===== src/rtl/viterbi_traceback_if.sv =====
// Handshake bundle for the Viterbi traceback stage: the decision stream from
// the path-metric unit, the decoded-bit stream to the consumer, and status.
// The slave modport is the traceback block's view; master is the surrounding
// system (path-metric unit plus bit consumer).
interface viterbi_traceback_if;
    logic       dec_valid;
    logic       dec_ready;
    logic [3:0] dec_word;
    logic       dec_last;
    logic [1:0] best_state;
    logic       out_valid;
    logic       out_ready;
    logic       out_bit;
    logic       out_last;
    logic       overflow;
    logic       busy;

    modport master (
        output dec_valid, dec_word, dec_last, best_state, out_ready,
        input  dec_ready, out_valid, out_bit, out_last, overflow, busy
    );

    modport slave (
        input  dec_valid, dec_word, dec_last, best_state, out_ready,
        output dec_ready, out_valid, out_bit, out_last, overflow, busy
    );
endinterface


===== src/rtl/viterbi_traceback.sv =====
// Survivor memory and traceback for the 4-state, K=3, rate-1/2 Viterbi decoder.
// FILL stores one 4-bit decision word per trellis step, TRACE walks the
// survivors backwards from the end state into a bit buffer, and OUTPUT streams
// the bits forward in time over a valid/ready handshake.
// Optional build macro VTB_ZERO_TERM_EN: the encoder is tail-terminated, so the
// traceback always starts from state 0 and best_state is ignored.
module viterbi_traceback #(
    parameter int MAX_LEN = 32,
    parameter int LEN_W   = 6
) (
    input logic               clk,
    input logic               rst,
    viterbi_traceback_if.slave vtb
);
    localparam int AW = (MAX_LEN > 1) ? $clog2(MAX_LEN) : 1;

    typedef enum logic [1:0] {S_FILL, S_TRACE, S_OUTPUT} state_e;

    state_e             state_q, state_d;
    logic [LEN_W-1:0]   wr_ptr_q, wr_ptr_d;
    logic [LEN_W-1:0]   len_q, len_d;
    logic [LEN_W-1:0]   rd_ptr_q, rd_ptr_d;
    logic [LEN_W-1:0]   out_ptr_q, out_ptr_d;
    logic [1:0]         tb_state_q, tb_state_d;
    logic               overflow_q, overflow_d;
    logic               out_valid_q, out_valid_d;
    logic               out_bit_q, out_bit_d;
    logic               out_last_q, out_last_d;

    logic [3:0]         mem [MAX_LEN];
    logic [MAX_LEN-1:0] bitbuf_q;
    logic [3:0]         mem_rd;
    logic [1:0]         start_state;
    logic               accept;
    logic               at_end;

`ifdef VTB_ZERO_TERM_EN
    assign start_state = 2'd0;
`else
    assign start_state = vtb.best_state;
`endif

    assign accept = (state_q == S_FILL) && vtb.dec_valid;
    assign at_end = (wr_ptr_q == LEN_W'(MAX_LEN - 1));
    assign mem_rd = mem[rd_ptr_q[AW-1:0]];

    assign vtb.dec_ready = (state_q == S_FILL);
    assign vtb.busy      = (state_q != S_FILL);
    assign vtb.out_valid = out_valid_q;
    assign vtb.out_bit   = out_bit_q;
    assign vtb.out_last  = out_last_q;
    assign vtb.overflow  = overflow_q;

    // Next-state and datapath update for the FILL / TRACE / OUTPUT sequence.
    always_comb begin
        // NOTE: every variable gets its hold value first so no path can infer a latch.
        state_d     = state_q;
        wr_ptr_d    = wr_ptr_q;
        len_d       = len_q;
        rd_ptr_d    = rd_ptr_q;
        out_ptr_d   = out_ptr_q;
        tb_state_d  = tb_state_q;
        overflow_d  = overflow_q;
        out_valid_d = out_valid_q;
        out_bit_d   = out_bit_q;
        out_last_d  = out_last_q;
        case (state_q)
            S_FILL: begin
                if (accept) begin
                    wr_ptr_d = wr_ptr_q + 1'b1;
                    if (wr_ptr_q == '0) overflow_d = 1'b0;
                    if (vtb.dec_last || at_end) begin
                        len_d      = wr_ptr_q + 1'b1;
                        rd_ptr_d   = wr_ptr_q;
                        tb_state_d = start_state;
                        wr_ptr_d   = '0;
                        state_d    = S_TRACE;
                        if (!vtb.dec_last) overflow_d = 1'b1;
                    end
                end
            end
            S_TRACE: begin
                // Step to the predecessor {s[0], survivor bit of s}.
                tb_state_d = {tb_state_q[0], mem_rd[tb_state_q]};
                rd_ptr_d   = rd_ptr_q - 1'b1;
                if (rd_ptr_q == '0) begin
                    rd_ptr_d  = '0;
                    out_ptr_d = '0;
                    state_d   = S_OUTPUT;
                end
            end
            S_OUTPUT: begin
                // Load a bit when the register is empty or the current one is taken.
                if (!out_valid_q || vtb.out_ready) begin
                    if (out_valid_q && out_last_q) begin
                        out_valid_d = 1'b0;
                        out_bit_d   = 1'b0;
                        out_last_d  = 1'b0;
                        out_ptr_d   = '0;
                        len_d       = '0;
                        state_d     = S_FILL;
                    end else begin
                        out_valid_d = 1'b1;
                        out_bit_d   = bitbuf_q[out_ptr_q[AW-1:0]];
                        out_last_d  = (out_ptr_q == len_q - 1'b1);
                        out_ptr_d   = out_ptr_q + 1'b1;
                    end
                end
            end
            default: state_d = S_FILL;
        endcase
    end

    // Control and output registers; reset abandons any block in flight.
    always_ff @(posedge clk or posedge rst) begin
        // NOTE: sequential state uses non-blocking assignments so all registers update together.
        if (rst) begin
            state_q     <= S_FILL;
            wr_ptr_q    <= '0;
            len_q       <= '0;
            rd_ptr_q    <= '0;
            out_ptr_q   <= '0;
            tb_state_q  <= '0;
            overflow_q  <= 1'b0;
            out_valid_q <= 1'b0;
            out_bit_q   <= 1'b0;
            out_last_q  <= 1'b0;
        end else begin
            state_q     <= state_d;
            wr_ptr_q    <= wr_ptr_d;
            len_q       <= len_d;
            rd_ptr_q    <= rd_ptr_d;
            out_ptr_q   <= out_ptr_d;
            tb_state_q  <= tb_state_d;
            overflow_q  <= overflow_d;
            out_valid_q <= out_valid_d;
            out_bit_q   <= out_bit_d;
            out_last_q  <= out_last_d;
        end
    end

    // Decision memory and bit buffer: written before read within a block.
    always_ff @(posedge clk) begin
        // NOTE: storage arrays are not reset; every entry is written before it is read.
        if (accept) mem[wr_ptr_q[AW-1:0]] <= vtb.dec_word;
        if (state_q == S_TRACE) bitbuf_q[rd_ptr_q[AW-1:0]] <= tb_state_q[1];
    end
endmodule


===== src/flat_wrapper.sv =====
// flat-port wrapper written by rule: the top's interface ports become plain ports
module viterbi_traceback_flat 
#(
    parameter int MAX_LEN = 32,
    parameter int LEN_W   = 6
)
  (clk, rst, vtb_dec_valid, vtb_dec_word, vtb_dec_last, vtb_best_state, vtb_out_ready, vtb_dec_ready, vtb_out_valid, vtb_out_bit, vtb_out_last, vtb_overflow, vtb_busy);
  viterbi_traceback_if vtb_i ();
  input logic clk;
  input logic rst;
  input wire logic [$bits(vtb_i.dec_valid)-1:0] vtb_dec_valid;
  input wire logic [$bits(vtb_i.dec_word)-1:0] vtb_dec_word;
  input wire logic [$bits(vtb_i.dec_last)-1:0] vtb_dec_last;
  input wire logic [$bits(vtb_i.best_state)-1:0] vtb_best_state;
  input wire logic [$bits(vtb_i.out_ready)-1:0] vtb_out_ready;
  output wire logic [$bits(vtb_i.dec_ready)-1:0] vtb_dec_ready;
  output wire logic [$bits(vtb_i.out_valid)-1:0] vtb_out_valid;
  output wire logic [$bits(vtb_i.out_bit)-1:0] vtb_out_bit;
  output wire logic [$bits(vtb_i.out_last)-1:0] vtb_out_last;
  output wire logic [$bits(vtb_i.overflow)-1:0] vtb_overflow;
  output wire logic [$bits(vtb_i.busy)-1:0] vtb_busy;
  assign vtb_i.dec_valid = vtb_dec_valid;
  assign vtb_i.dec_word = vtb_dec_word;
  assign vtb_i.dec_last = vtb_dec_last;
  assign vtb_i.best_state = vtb_best_state;
  assign vtb_i.out_ready = vtb_out_ready;
  assign vtb_dec_ready = vtb_i.dec_ready;
  assign vtb_out_valid = vtb_i.out_valid;
  assign vtb_out_bit = vtb_i.out_bit;
  assign vtb_out_last = vtb_i.out_last;
  assign vtb_overflow = vtb_i.overflow;
  assign vtb_busy = vtb_i.busy;
  viterbi_traceback #(.MAX_LEN(MAX_LEN), .LEN_W(LEN_W)) u_core (.clk(clk), .rst(rst), .vtb(vtb_i));
endmodule

===== config.mk =====
export PLATFORM = asap7
export DESIGN_NAME = viterbi_traceback_flat
export DESIGN_NICKNAME = d
export VERILOG_FILES = /design/src/rtl/viterbi_traceback_if.sv /design/src/rtl/viterbi_traceback.sv /design/src/flat_wrapper.sv
export SDC_FILE = /design/constraint.sdc
export NUM_CORES = 1
export LEC_CHECK = 0
export BUFFER_PORTS_ARGS = -buffer_cell BUFx2_ASAP7_75t_R
export CORE_MARGIN = 2
export CORE_UTILIZATION = 39
export CORNER = TC
export DETAILED_ROUTE_END_ITERATION = 10
export MAX_ROUTING_LAYER = M5
export PLACE_DENSITY = 0.53
export SYNTH_ARGS = -nofsm -noshare
export SYNTH_HDL_FRONTEND = slang
export SYNTH_SLANG_ARGS = --single-unit

===== constraint.sdc =====
# times in ps, capacitances in fF
create_clock -name clk -period 835 [get_ports clk]
set_input_delay 41.75 -clock clk [delete_from_list [all_inputs] [get_ports clk]]
set_output_delay 41.75 -clock clk [all_outputs]
set_load 2 [all_outputs]

==> results of run 1 <==
[sequential cells by signal, summed over array words and instances, names as in the netlist]
name	cells
u_core.bitbuf_q	32
u_core.len_q	6
u_core.mem	128
u_core.out_ptr_q	6
u_core.rd_ptr_q	6
u_core.state_q	2
u_core.tb_state_q	2
u_core.vtb.out_bit	1
u_core.vtb.out_last	1
u_core.vtb.out_valid	1
u_core.vtb.overflow	1
u_core.wr_ptr_q	6
[worst max path at each step]
stage / from / end / slack (ps) / cells after the start
5_1_grt: u_core.rd_ptr_q[1] / u_core.tb_state_q[0] / 328 / 8
6_report: u_core.rd_ptr_q[1] / u_core.tb_state_q[0] / 335 / 8
2_1_floorplan: u_core.rd_ptr_q[0] / u_core.tb_state_q[0] / 501 / 7
3_5_place_dp: u_core.rd_ptr_q[1] / u_core.tb_state_q[0] / 348 / 8
4_1_cts: u_core.rd_ptr_q[1] / u_core.tb_state_q[0] / 344 / 8
3_3_place_gp: u_core.rd_ptr_q[1] / u_core.tb_state_q[0] / 350 / 8
[cell type report]
class	instances	area, um2	area share (%)
timing repair buffer	26	2.04	1.35
clock inverter	10	1.09	0.722
tie	32	1.40	0.924
sequential	192	58.8	38.8
inverter	96	4.27	2.82
clock buffer	22	4.32	2.85
tap	140	4.08	2.70
multi-input combinational	786	75.4	49.8
[worst register-to-register path: cells and delay by family (launching register included)]
kind / cells / stage delay (ps)
buffers and inverters: 1 / 84
AO/OA/AOI/OAI: 4 / 144
AND/OR/NAND/NOR: 3 / 108
flip-flops: 1 / 157
[per-stage QoR]
stage | hold WS [ps] | util (%) | std cells | total power, mW
2_1_floorplan | 52.7 | - | 1177 | 0.775
3_3_place_gp | 61.0 | 40.2 | 1268 | 0.804
3_5_place_dp | 60.8 | 40.2 | 1268 | 0.804
4_1_cts | 0.237 | 41.8 | 1303 | 1.02
5_1_grt | 0.856 | 41.8 | 1304 | 1.05
6_report | 4.16 | 41.8 | 1304 | 1.01
[power by group through the flow]
| stage | logic, mW | registers (mW) | clock network, mW |
|---|---|---|---|
| 6_report | 0.423 | 0.373 | 0.219 |
| 5_1_grt | 0.443 | 0.376 | 0.229 |
| 4_1_cts | 0.422 | 0.374 | 0.222 |
| 3_5_place_dp | 0.421 | 0.383 | 0 |
| 3_3_place_gp | 0.420 | 0.383 | 0 |
| 2_1_floorplan | 0.409 | 0.365 | 0 |
[cell families (layout without fill, tap and decap cells)]
family / after synthesis / count (layout) / share of synthesized area (%)
flops: 192 / 192 / 40.6
simple gates: 438 / 438 / 26.8
other cells: 1 / 32 / 0.0302
compound gates: 341 / 341 / 24.5
xor+xnor: 7 / 7 / 0.776
buf+inv: 167 / 154 / 7.21
[placed cells by master (no fill, tap or decap), types with 2 or more instances in the layout]
cell	instances
DFFHQNx1	160
AO21x1	133
NOR2x1	124
NAND2x1	117
INVx1	92
OA21x2	90
AND3x1	80
OA211x2	61
OR3x1	44
AND2x2	36
DFFASRHQNx1	32
TIEHIx1	32
BUFx2	21
OAI21x1	19
BUFx10	17
OR2x2	13
OR4x1	10
AND4x1	8
AOI21x1	7
AO32x1	6
INVx3	6
AO221x1	5
XNOR2x2	5
BUFx3	5
OAI22x1	4
AO33x2	4
INVx5	4
INVx2	3
OR5x1	3
OA22x2	3
AOI22x1	2
NAND2x2	2
AO222x2	2
XOR2x2	2
BUFx4f	2
[Yosys cell counts]
master       instances  area [um2]
OA22x2               3       0.437
OA31x2               1       0.219
AOI22x1              2       0.292
AND4x1               8       0.816
AND2x2              36        3.15
OR4x1               10        1.02
BUFx3                7       0.612
AO21x2               1       0.102
INVx2                3       0.175
NAND2x1            117        10.2
AOI221x1             1       0.204
OA21x2              90        9.19
BUFx12f              4        1.05
XOR2x2               2       0.321
AO32x1               6       0.700
NOR2x1             124        10.8
AO21x1             133        11.6
OR5x1                3       0.350
XNOR2x2              5       0.802
AND5x1               1       0.117
OR3x1               44        3.85
OAI21x1             19        2.22
INVx1               92        4.02
INVx3                1      0.0729
OA211x2             61        7.12
AO33x2               4       0.583
AO221x1              5       0.729
BUFx2               58        4.23
AO22x1               1       0.131
AOI211x1             1       0.175
AO222x2              2       0.350
DFFHQNx1           160        46.7
NAND2x2              2       0.292
DFFASRHQNx1         32        12.1
BUFx6f               1       0.146
OAI22x1              4       0.583
OR2x2               13        1.14
TIEHIx1              1      0.0437
BUFx4f               1       0.117
AOI21x1              7       0.816
AND3x1              80        7.00
[metal layers]
metal	share of wire, %	wire length (um)	up-vias
M1	-	-	3887
M2	44	1450	5596
M3	49	1620	377
M4	5.3	173	27
M5	1.2	41	0
M6	0	0	0
M7	0	0	-
==> impl_metrics.yaml, run 1 <==
routing:
  drt-wirelength-per-cell_um: 2.52
  ant_nets: 0
  vias: 9887
  wirelength_mm: 3.29
  drc: 0
  viasPerCell: 7.58
  drtIter0Drc: 186
  first_pass_iters: 6
floorplanning:
  rows: 70
  io_pins: 17
  start_util_pct: 39.9
  die_y_um: 23.3
  die_x_um: 23.3
  dieArea_um2: 541
  core-area_um2: 362
global_routing:
  grt_overflow: 0
  m3_usage_pct: 15.1
  track_usage_pct: 9.52
  grt_max_degree: 78
  m2_usage_pct: 17.5
  grt_pass1_vias: 8734
  use_m4_pct: 1.59
  grt_pass1_wl_mm: 4.96
  grt.busiest_layer: "M2"
place:
  hpwl_mm: 2.19
  port_buffers: 16
  dpl_cell_area_um2: 146
  gp_congestion: 0.616
  dp_slack_ps: 348
synthesis:
  synth_warnings: 1
  ys_types: 41
  synth_area_um2: 145
  synth_cells: 1146
  ys_ff_latch: 192
  syn_avg_cell_area_um2: 0.126
  ys_seq_area_share_pct: 40.6
run:
  drv_cap: 0
sta:
  fin_tns_setup_ps: 0
  layout_setup_ws_ps: 335
  layout_min_cycle_time_ps: 500
  report.final.slew_viol_count: 0
  fin_skew_ps: 5.51
  max_slew_margin_pct: 25.3
  fmax_mhz: 2000
  hold_violations: 0
  rsz0062_at_grt: "no"
  fin_crit_sh_pct: 59.9
  tightest_slew_ps: 239
  setup_violations: 0
clock_network:
  ctsHoldBuffers: 3
  cts_sinks: 192
  clk_latency_ps: 88
  clk_pin_slew_worst_paths_ps: 19
  root_buffer: "BUFx4"
  cts_tree: "built"
  cts_buffers: 17
  clockBufferDepth: 2
  cts-htree-levels: 4
  cts_resized: 0
  cts_setup_buffers: 0
cells_and_area:
  fin_nets: 1162
  syn_to_final_growth_pct: 4.66
  insertedDiodeCount: 0
  drive_gt1_share_pct: 24.2
  nFillCells: 1843
  design_area_um2: 151
pwr:
  pwr-share-comb_pct: 41.6
  internal_power_uw: 638
  pwr-share-seq_pct: 36.8
  switchingPower_uw: 376
  swShare_pct: 37.1
  p_leak_nw: 134
  clock_power_share_pct: 21.6
  power_density_nw_per_um2: 6700
  irDropWorstVdd_mv: 2.25
min_path:
  hold_class: "in2async"
critical_path:
  reg2reg_setup_slack_ps: 335
  crit_type: "reg2reg"
  rr_worst_depth: 8
  r2r-end: "u_core.tb_state_q[0]"
  cp.required_ps: 916
  critPathBufInv: 1
  worstPathMaxFanout: 77
  rr_startpoint: "u_core.rd_ptr_q[1]"
  cpMostUsedCell: "OA211x2"
  endpoint_kind: "register"
  path_delay_family: "flip-flops"
  cpMaxStageDelayCell: "DFFASRHQNx1"
  path_cells: "BUFx6f > NAND2x1 > OA211x2 > OR3x1 > AO33x2 > OR4x1 > OA211x2 > OA31x2"
  max_stage_delay_ps: 157
  worstPathArrival_ps: 581
  crit_path_start_kind: "register"
status:
  status: "finished clean"
Note: power is estimated with default switching activity, not from simulation.
==> run 2: changes to the inputs <==
ABC_AREA = 1   (was unset)
clock period = 520 ps   (was 835 ps; I/O delays follow)
==> impl_metrics.yaml, run 2 <==
sta:
  layout_setup_ws_ps: 111
  layout_min_cycle_time_ps: 409
  fin_crit_sh_pct: 78.6
  tightest_slew_ps: 243
  max_slew_margin_pct: 24.0
  fin_tns_setup_ps: 0
  hold_violations: 0
  fin_skew_ps: 6.14
  report.final.slew_viol_count: 0
  fmax_mhz: 2450
  rsz0062_at_grt: "no"
  setup_violations: 0
critical_path:
  worstPathMaxFanout: 33
  cpMaxStageDelayCell: "NOR2x2"
  critPathBufInv: 1
  endpoint_kind: "register"
  crit_path_start_kind: "register"
  path_delay_family: "simple AND/OR/NAND/NOR gates"
  max_stage_delay_ps: 94
  worstPathArrival_ps: 490
  cp.required_ps: 601
  path_cells: "BUFx3 > NOR2x2 > AOI22x1 > AOI21x1 > OAI21x1 > NAND2x1 > NOR2x1 > OAI21x1 > OAI21x1 > NAND2x2"
  crit_type: "reg2reg"
  cpMostUsedCell: "OAI21x1"
clock_network:
  cts_setup_buffers: 0
  cts_resized: 0
  root_buffer: "BUFx4"
  cts_buffers: 17
  cts_tree: "built"
  clk_latency_ps: 89
  ctsHoldBuffers: 20
  cts-htree-levels: 4
  cts_sinks: 192
  clockBufferDepth: 2
  clk_pin_slew_worst_paths_ps: 20
floorplanning:
  start_util_pct: 39.6
  die_x_um: 23.4
  rows: 71
  die_y_um: 23.4
  core-area_um2: 370
  dieArea_um2: 546
  io_pins: 17
routing:
  drc: 0
  first_pass_iters: 4
  drtIter0Drc: 187
  viasPerCell: 7.11
  ant_nets: 0
  vias: 9623
  wirelength_mm: 3.30
  drt-wirelength-per-cell_um: 2.44
place:
  dp_slack_ps: 122
  port_buffers: 16
  gp_congestion: 0.620
  hpwl_mm: 2.30
  dpl_cell_area_um2: 149
pwr:
  pwr-share-comb_pct: 39.3
  swShare_pct: 40.4
  internal_power_uw: 911
  power_density_nw_per_um2: 9750
  switchingPower_uw: 617
  irDropWorstVdd_mv: 3.20
  clock_power_share_pct: 23.6
  p_leak_nw: 135
  pwr-share-seq_pct: 37.0
synthesis:
  synth_top_area_cell: "DFFHQNx1"
  synth_warnings: 1
  synthArstFlopShare_pct: 16.7
  ys_seq_area_share_pct: 40.2
  synthFlopType: "DFFHQNx1"
  yosysMostFrequentCell: "NOR2x1"
  synthTopCellsByArea: "DFFHQNx1 32%, NOR2x1 12%, AO21x1 8.9%"
  synth_cells: 1147
  syn_avg_cell_area_um2: 0.128
  ys_types: 41
  synth_area_um2: 146
  synth_top_cells_by_count: "194 x NOR2x1, 160 x DFFHQNx1, 149 x AO21x1"
  ys_ff_latch: 192
  yosysTopAreaCellShare_pct: 31.9
run:
  drv_cap: 0
cells_and_area:
  syn_to_final_growth_pct: 7.14
  design_area_um2: 157
  largest_reg_flops: 128
  seq_area_um2: 58.8
  nFillCells: 1931
  layout_common_cells: "194 x NOR2x1, 160 x DFFHQNx1, 149 x AO21x1"
  fin_nets: 1210
  final_common_cell: "NOR2x1"
  multi_input_area_um2: 76.6
  drive_gt1_share_pct: 17.4
  insertedDiodeCount: 0
global_routing:
  grt_overflow: 0
  grt_pass1_vias: 8761
  grt_pass1_wl_mm: 5.05
  grt_max_degree: 34
  track_usage_pct: 9.76
status:
  status: "finished clean"
min_path:
  hold_class: "in2async"
## run 2: cell types whose count changed in the layout (fill, tap and decap cells not counted), moves of 16 or more
cell	previous run	this run
AND2x2	36	19
NOR2x1	124	194
AO21x1	133	149
INVx1	92	119
OA21x2	90	65
OAI21x1	19	45
AOI22x1	2	33
AOI21x1	7	36
OA211x2	61	4
AND3x1	80	27
OR3x1	44	20
## run 2: kinds of logic after synthesis
| family | synth area share [%] |
|---|---|
| other | 0.0299 |
| AO/OA/AOI/OAI | 25.1 |
| flip-flops | 40.2 |
| AND/OR/NAND/NOR | 25.8 |
| buffers and inverters | 7.40 |
| XOR/XNOR | 1.43 |
## run 2: cell type report
class,count,area share [%]
Multi-Input combinational cell,775,48.9
Sequential cell,192,37.5
Inverter,135,4.00
Tap cell,142,2.64
Clock buffer,19,2.50
Timing Repair Buffer,46,2.23
Clock inverter,13,1.32
Tie cell,32,0.893
## run 2: metrics by stage
step	utilization [%]	power (mW)	std cells	hold WS, ps
detailed placement	40.4	1.18	1302	44.4
CTS	42.4	1.54	1354	2.36
floorplan	-	1.13	1178	20.7
global placement	40.4	1.18	1302	44.5
finish	42.4	1.53	1354	4.70
global route	42.4	1.58	1354	0.837
## run 2: worst min-delay path, cell delays in order
cell and delay, ps:
BUFx2 15, BUFx2 17, BUFx2 17, INVx1 7, BUFx3 47
## run 2: power groups by stage
stage / clock network, mW / registers [mW] / logic [mW]
after CTS: 0.367 / 0.567 / 0.604
final: 0.361 / 0.566 / 0.601
after global routing: 0.380 / 0.569 / 0.631
after floorplan: 0 / 0.558 / 0.569
after global placement: 0 / 0.582 / 0.598
after detailed placement: 0 / 0.582 / 0.600
## run 2: path summary, 6_finish.rpt
check	cells past startpoint	slack (ps)	from	endpoint
setup / recovery	10	111	u_core.rd_ptr_q[0]	u_core.tb_state_q[0]
hold / removal	5	5	rst	u_core.vtb.out_last
setup reg to reg	10	111	u_core.rd_ptr_q[0]	u_core.tb_state_q[0]
hold reg to reg	1	53	u_core.bitbuf_q[28]	u_core.bitbuf_q[28]
max in group asynchronous	5	478	rst	u_core.tb_state_q[1]
min in group clk	4	8	vtb_dec_valid	u_core.vtb.overflow
## run 2: metal layers
layer,wire (um),vias up,track usage (%)
M7,0,-,-
M6,0,0,-
M5,70,0,1.61
M4,140,50,1.61
M3,1620,330,15.0
M2,1470,5429,18.2
M1,-,3814,-
==> run 3: changes to the inputs <==
PLACE_DENSITY = 0.55   (was 0.53)
clock period = 330 ps   (was 520 ps; I/O delays follow)
==> impl_metrics.yaml, run 3 (same netlist as run 2, synthesis figures left out) <==
global_routing:
  grt_pass1_wl_mm: 4.89
  track_usage_pct: 9.45
  grt_pass1_vias: 8682
  grt_overflow: 0
  grt_max_degree: 33
pwr:
  switchingPower_uw: 956
  swShare_pct: 38.9
  power_mw: 2.46
  power_density_nw_per_um2: 15300
  p_leak_nw: 144
  pwr-share-comb_pct: 42.3
  pwr-share-seq_pct: 35.3
  internal_power_mw: 1.50
  irDropWorstVdd_mv: 4.61
  clock_power_share_pct: 22.4
min_path:
  min_to: "u_core.mem[4][1]"
  hp-start: "vtb_dec_word[1]"
  hold_class: "in2reg"
  hold_depth: 4
critical_path:
  cp.required_ps: 398
  path_cells: "BUFx3 > NAND2x1 > BUFx3 > OR3x1 > OA21x2 > AO22x1 > AO21x1"
  endpoint_kind: "register"
  rr_startpoint: "u_core.rd_ptr_q[0]"
  crit_path_start_kind: "register"
  crit_type: "reg2reg"
  max_stage_delay_ps: 82
  rr_worst_depth: 7
  cpMostUsedCell: "BUFx3"
  cpMaxStageDelayCell: "DFFASRHQNx1"
  worstPathArrival_ps: 386
  reg2reg_setup_slack_ps: 13
  worstPathMaxFanout: 6
  r2r-end: "u_core.rd_ptr_q[3]"
  worstSetupStartpoint: "u_core.rd_ptr_q[0]"
place:
  dpl_cell_area_um2: 153
  port_buffers: 16
  hpwl_mm: 2.33
  gp_congestion: 0.614
  place_inst: 1342
floorplanning:
  rows: 71
  dieArea_um2: 546
  core-area_um2: 370
  die_x_um: 23.4
  die_y_um: 23.4
  start_util_pct: 39.6
  io_pins: 17
cells_and_area:
  layout_common_cells: "194 x NOR2x1, 160 x DFFHQNx1, 149 x AO21x1"
  fin_nets: 1264
  instances_no_fill: 1408
  drive_gt1_share_pct: 21.0
  final_common_cell: "NOR2x1"
  syn_to_final_growth_pct: 10.2
  largest_reg_flops: 128
  insertedDiodeCount: 0
  nFillCells: 1947
  design_area_um2: 161
clock_network:
  cts_tree: "built"
  cts-htree-levels: 4
  root_buffer: "BUFx4"
  clk_pin_slew_worst_paths_ps: 20
  cts_buffers: 17
  clk_latency_ps: 92
  cts_sinks: 192
  clockBufferDepth: 2
sta:
  max_slew_margin_pct: 63.2
  setup_violations: 0
  fmax_mhz: 3150
  fin_crit_sh_pct: 96.1
  fin_skew_ps: 7.74
  report.final.slew_viol_count: 0
  tightest_slew_ps: 118
  rsz0062_at_grt: "no"
  layout_min_cycle_time_ps: 317
  hold_violations: 0
  fin_tns_setup_ps: 0
routing:
  drtIter0Drc: 136
  ant_nets: 0
  wirelength_mm: 3.21
  drc: 0
  vias: 9880
  first_pass_iters: 4
  drt-wirelength-per-cell_um: 2.28
  viasPerCell: 7.02
run:
  drv_cap: 0
status:
  status: "finished clean"
-- run 3: changes by cell type in the layout (fill, tap and decap cells not counted), sizes merged --
cell | previous run | this run
CKINVDC | 3 | 1
BUF | 65 | 123
INV | 145 | 143
-- run 3: timing repair --
item	4_1_cts	5_1_grt
setup endpoints to repair	0	1
hold buffers	30	0
setup buffers	0	4
gates resized for setup	0	2
endpoints found under the hold margin	84	0
-- run 3: worst max-delay path by stage --
stage	to	slack, ps	cells after the start
finish	u_core.rd_ptr_q[3]	13	7
global route	u_core.out_ptr_q[5]	2	8
detailed placement	u_core.tb_state_q[0]	9	11
floorplan	u_core.rd_ptr_q[5]	36	8
CTS	u_core.tb_state_q[0]	8	11
global placement	u_core.tb_state_q[0]	9	11
-- run 3: stage by stage --
step	worst slack, ps	hold WS, ps	util [%]
2_1_floorplan	35.7	11.2	-
3_3_place_gp	9.19	33.8	41.5
3_5_place_dp	8.96	33.9	41.5
4_1_cts	7.55	1.71	43.5
5_1_grt	2.28	2.10	43.6
6_report	12.7	7.56	43.6
-- run 3: layout make-up --
type	count	area [um2]	share of cell area (%)
clock buffer	23	4.37	2.71
clock inverter	9	1.04	0.642
inverter	135	6.28	3.90
multi-input combinational	775	76.6	47.5
sequential	192	58.8	36.5
tap	142	4.14	2.57
tie	32	1.40	0.868
timing repair buffer	100	8.57	5.32
-- run 3: metal layers --
metal | vias up | wire length, um | GRT usage [%]
M6 | 0 | 0 | -
M7 | - | 0 | -
M2 | 5582 | 1490 | 18.2
M1 | 3922 | - | -
M5 | 0 | 44 | 1.60
M4 | 24 | 150 | 1.38
M3 | 352 | 1530 | 14.1
-- run 3: critical path, delay by kind of cell (launching register included) --
family	cells	cell delay (ps)
DFF	1	82
buffers and inverters	2	68
AOI/OAI and AO/OA	3	79
and+or+nand+nor	2	66
-- run 3: power by group through the flow --
stage	Clock [mW]	Sequential (mW)	Combinational (mW)
global route	0.580	0.874	1.09
global placement	0	0.894	1.02
detailed placement	0	0.892	1.03
finish	0.551	0.869	1.04
floorplan	0	0.878	0.896
CTS	0.559	0.870	1.03
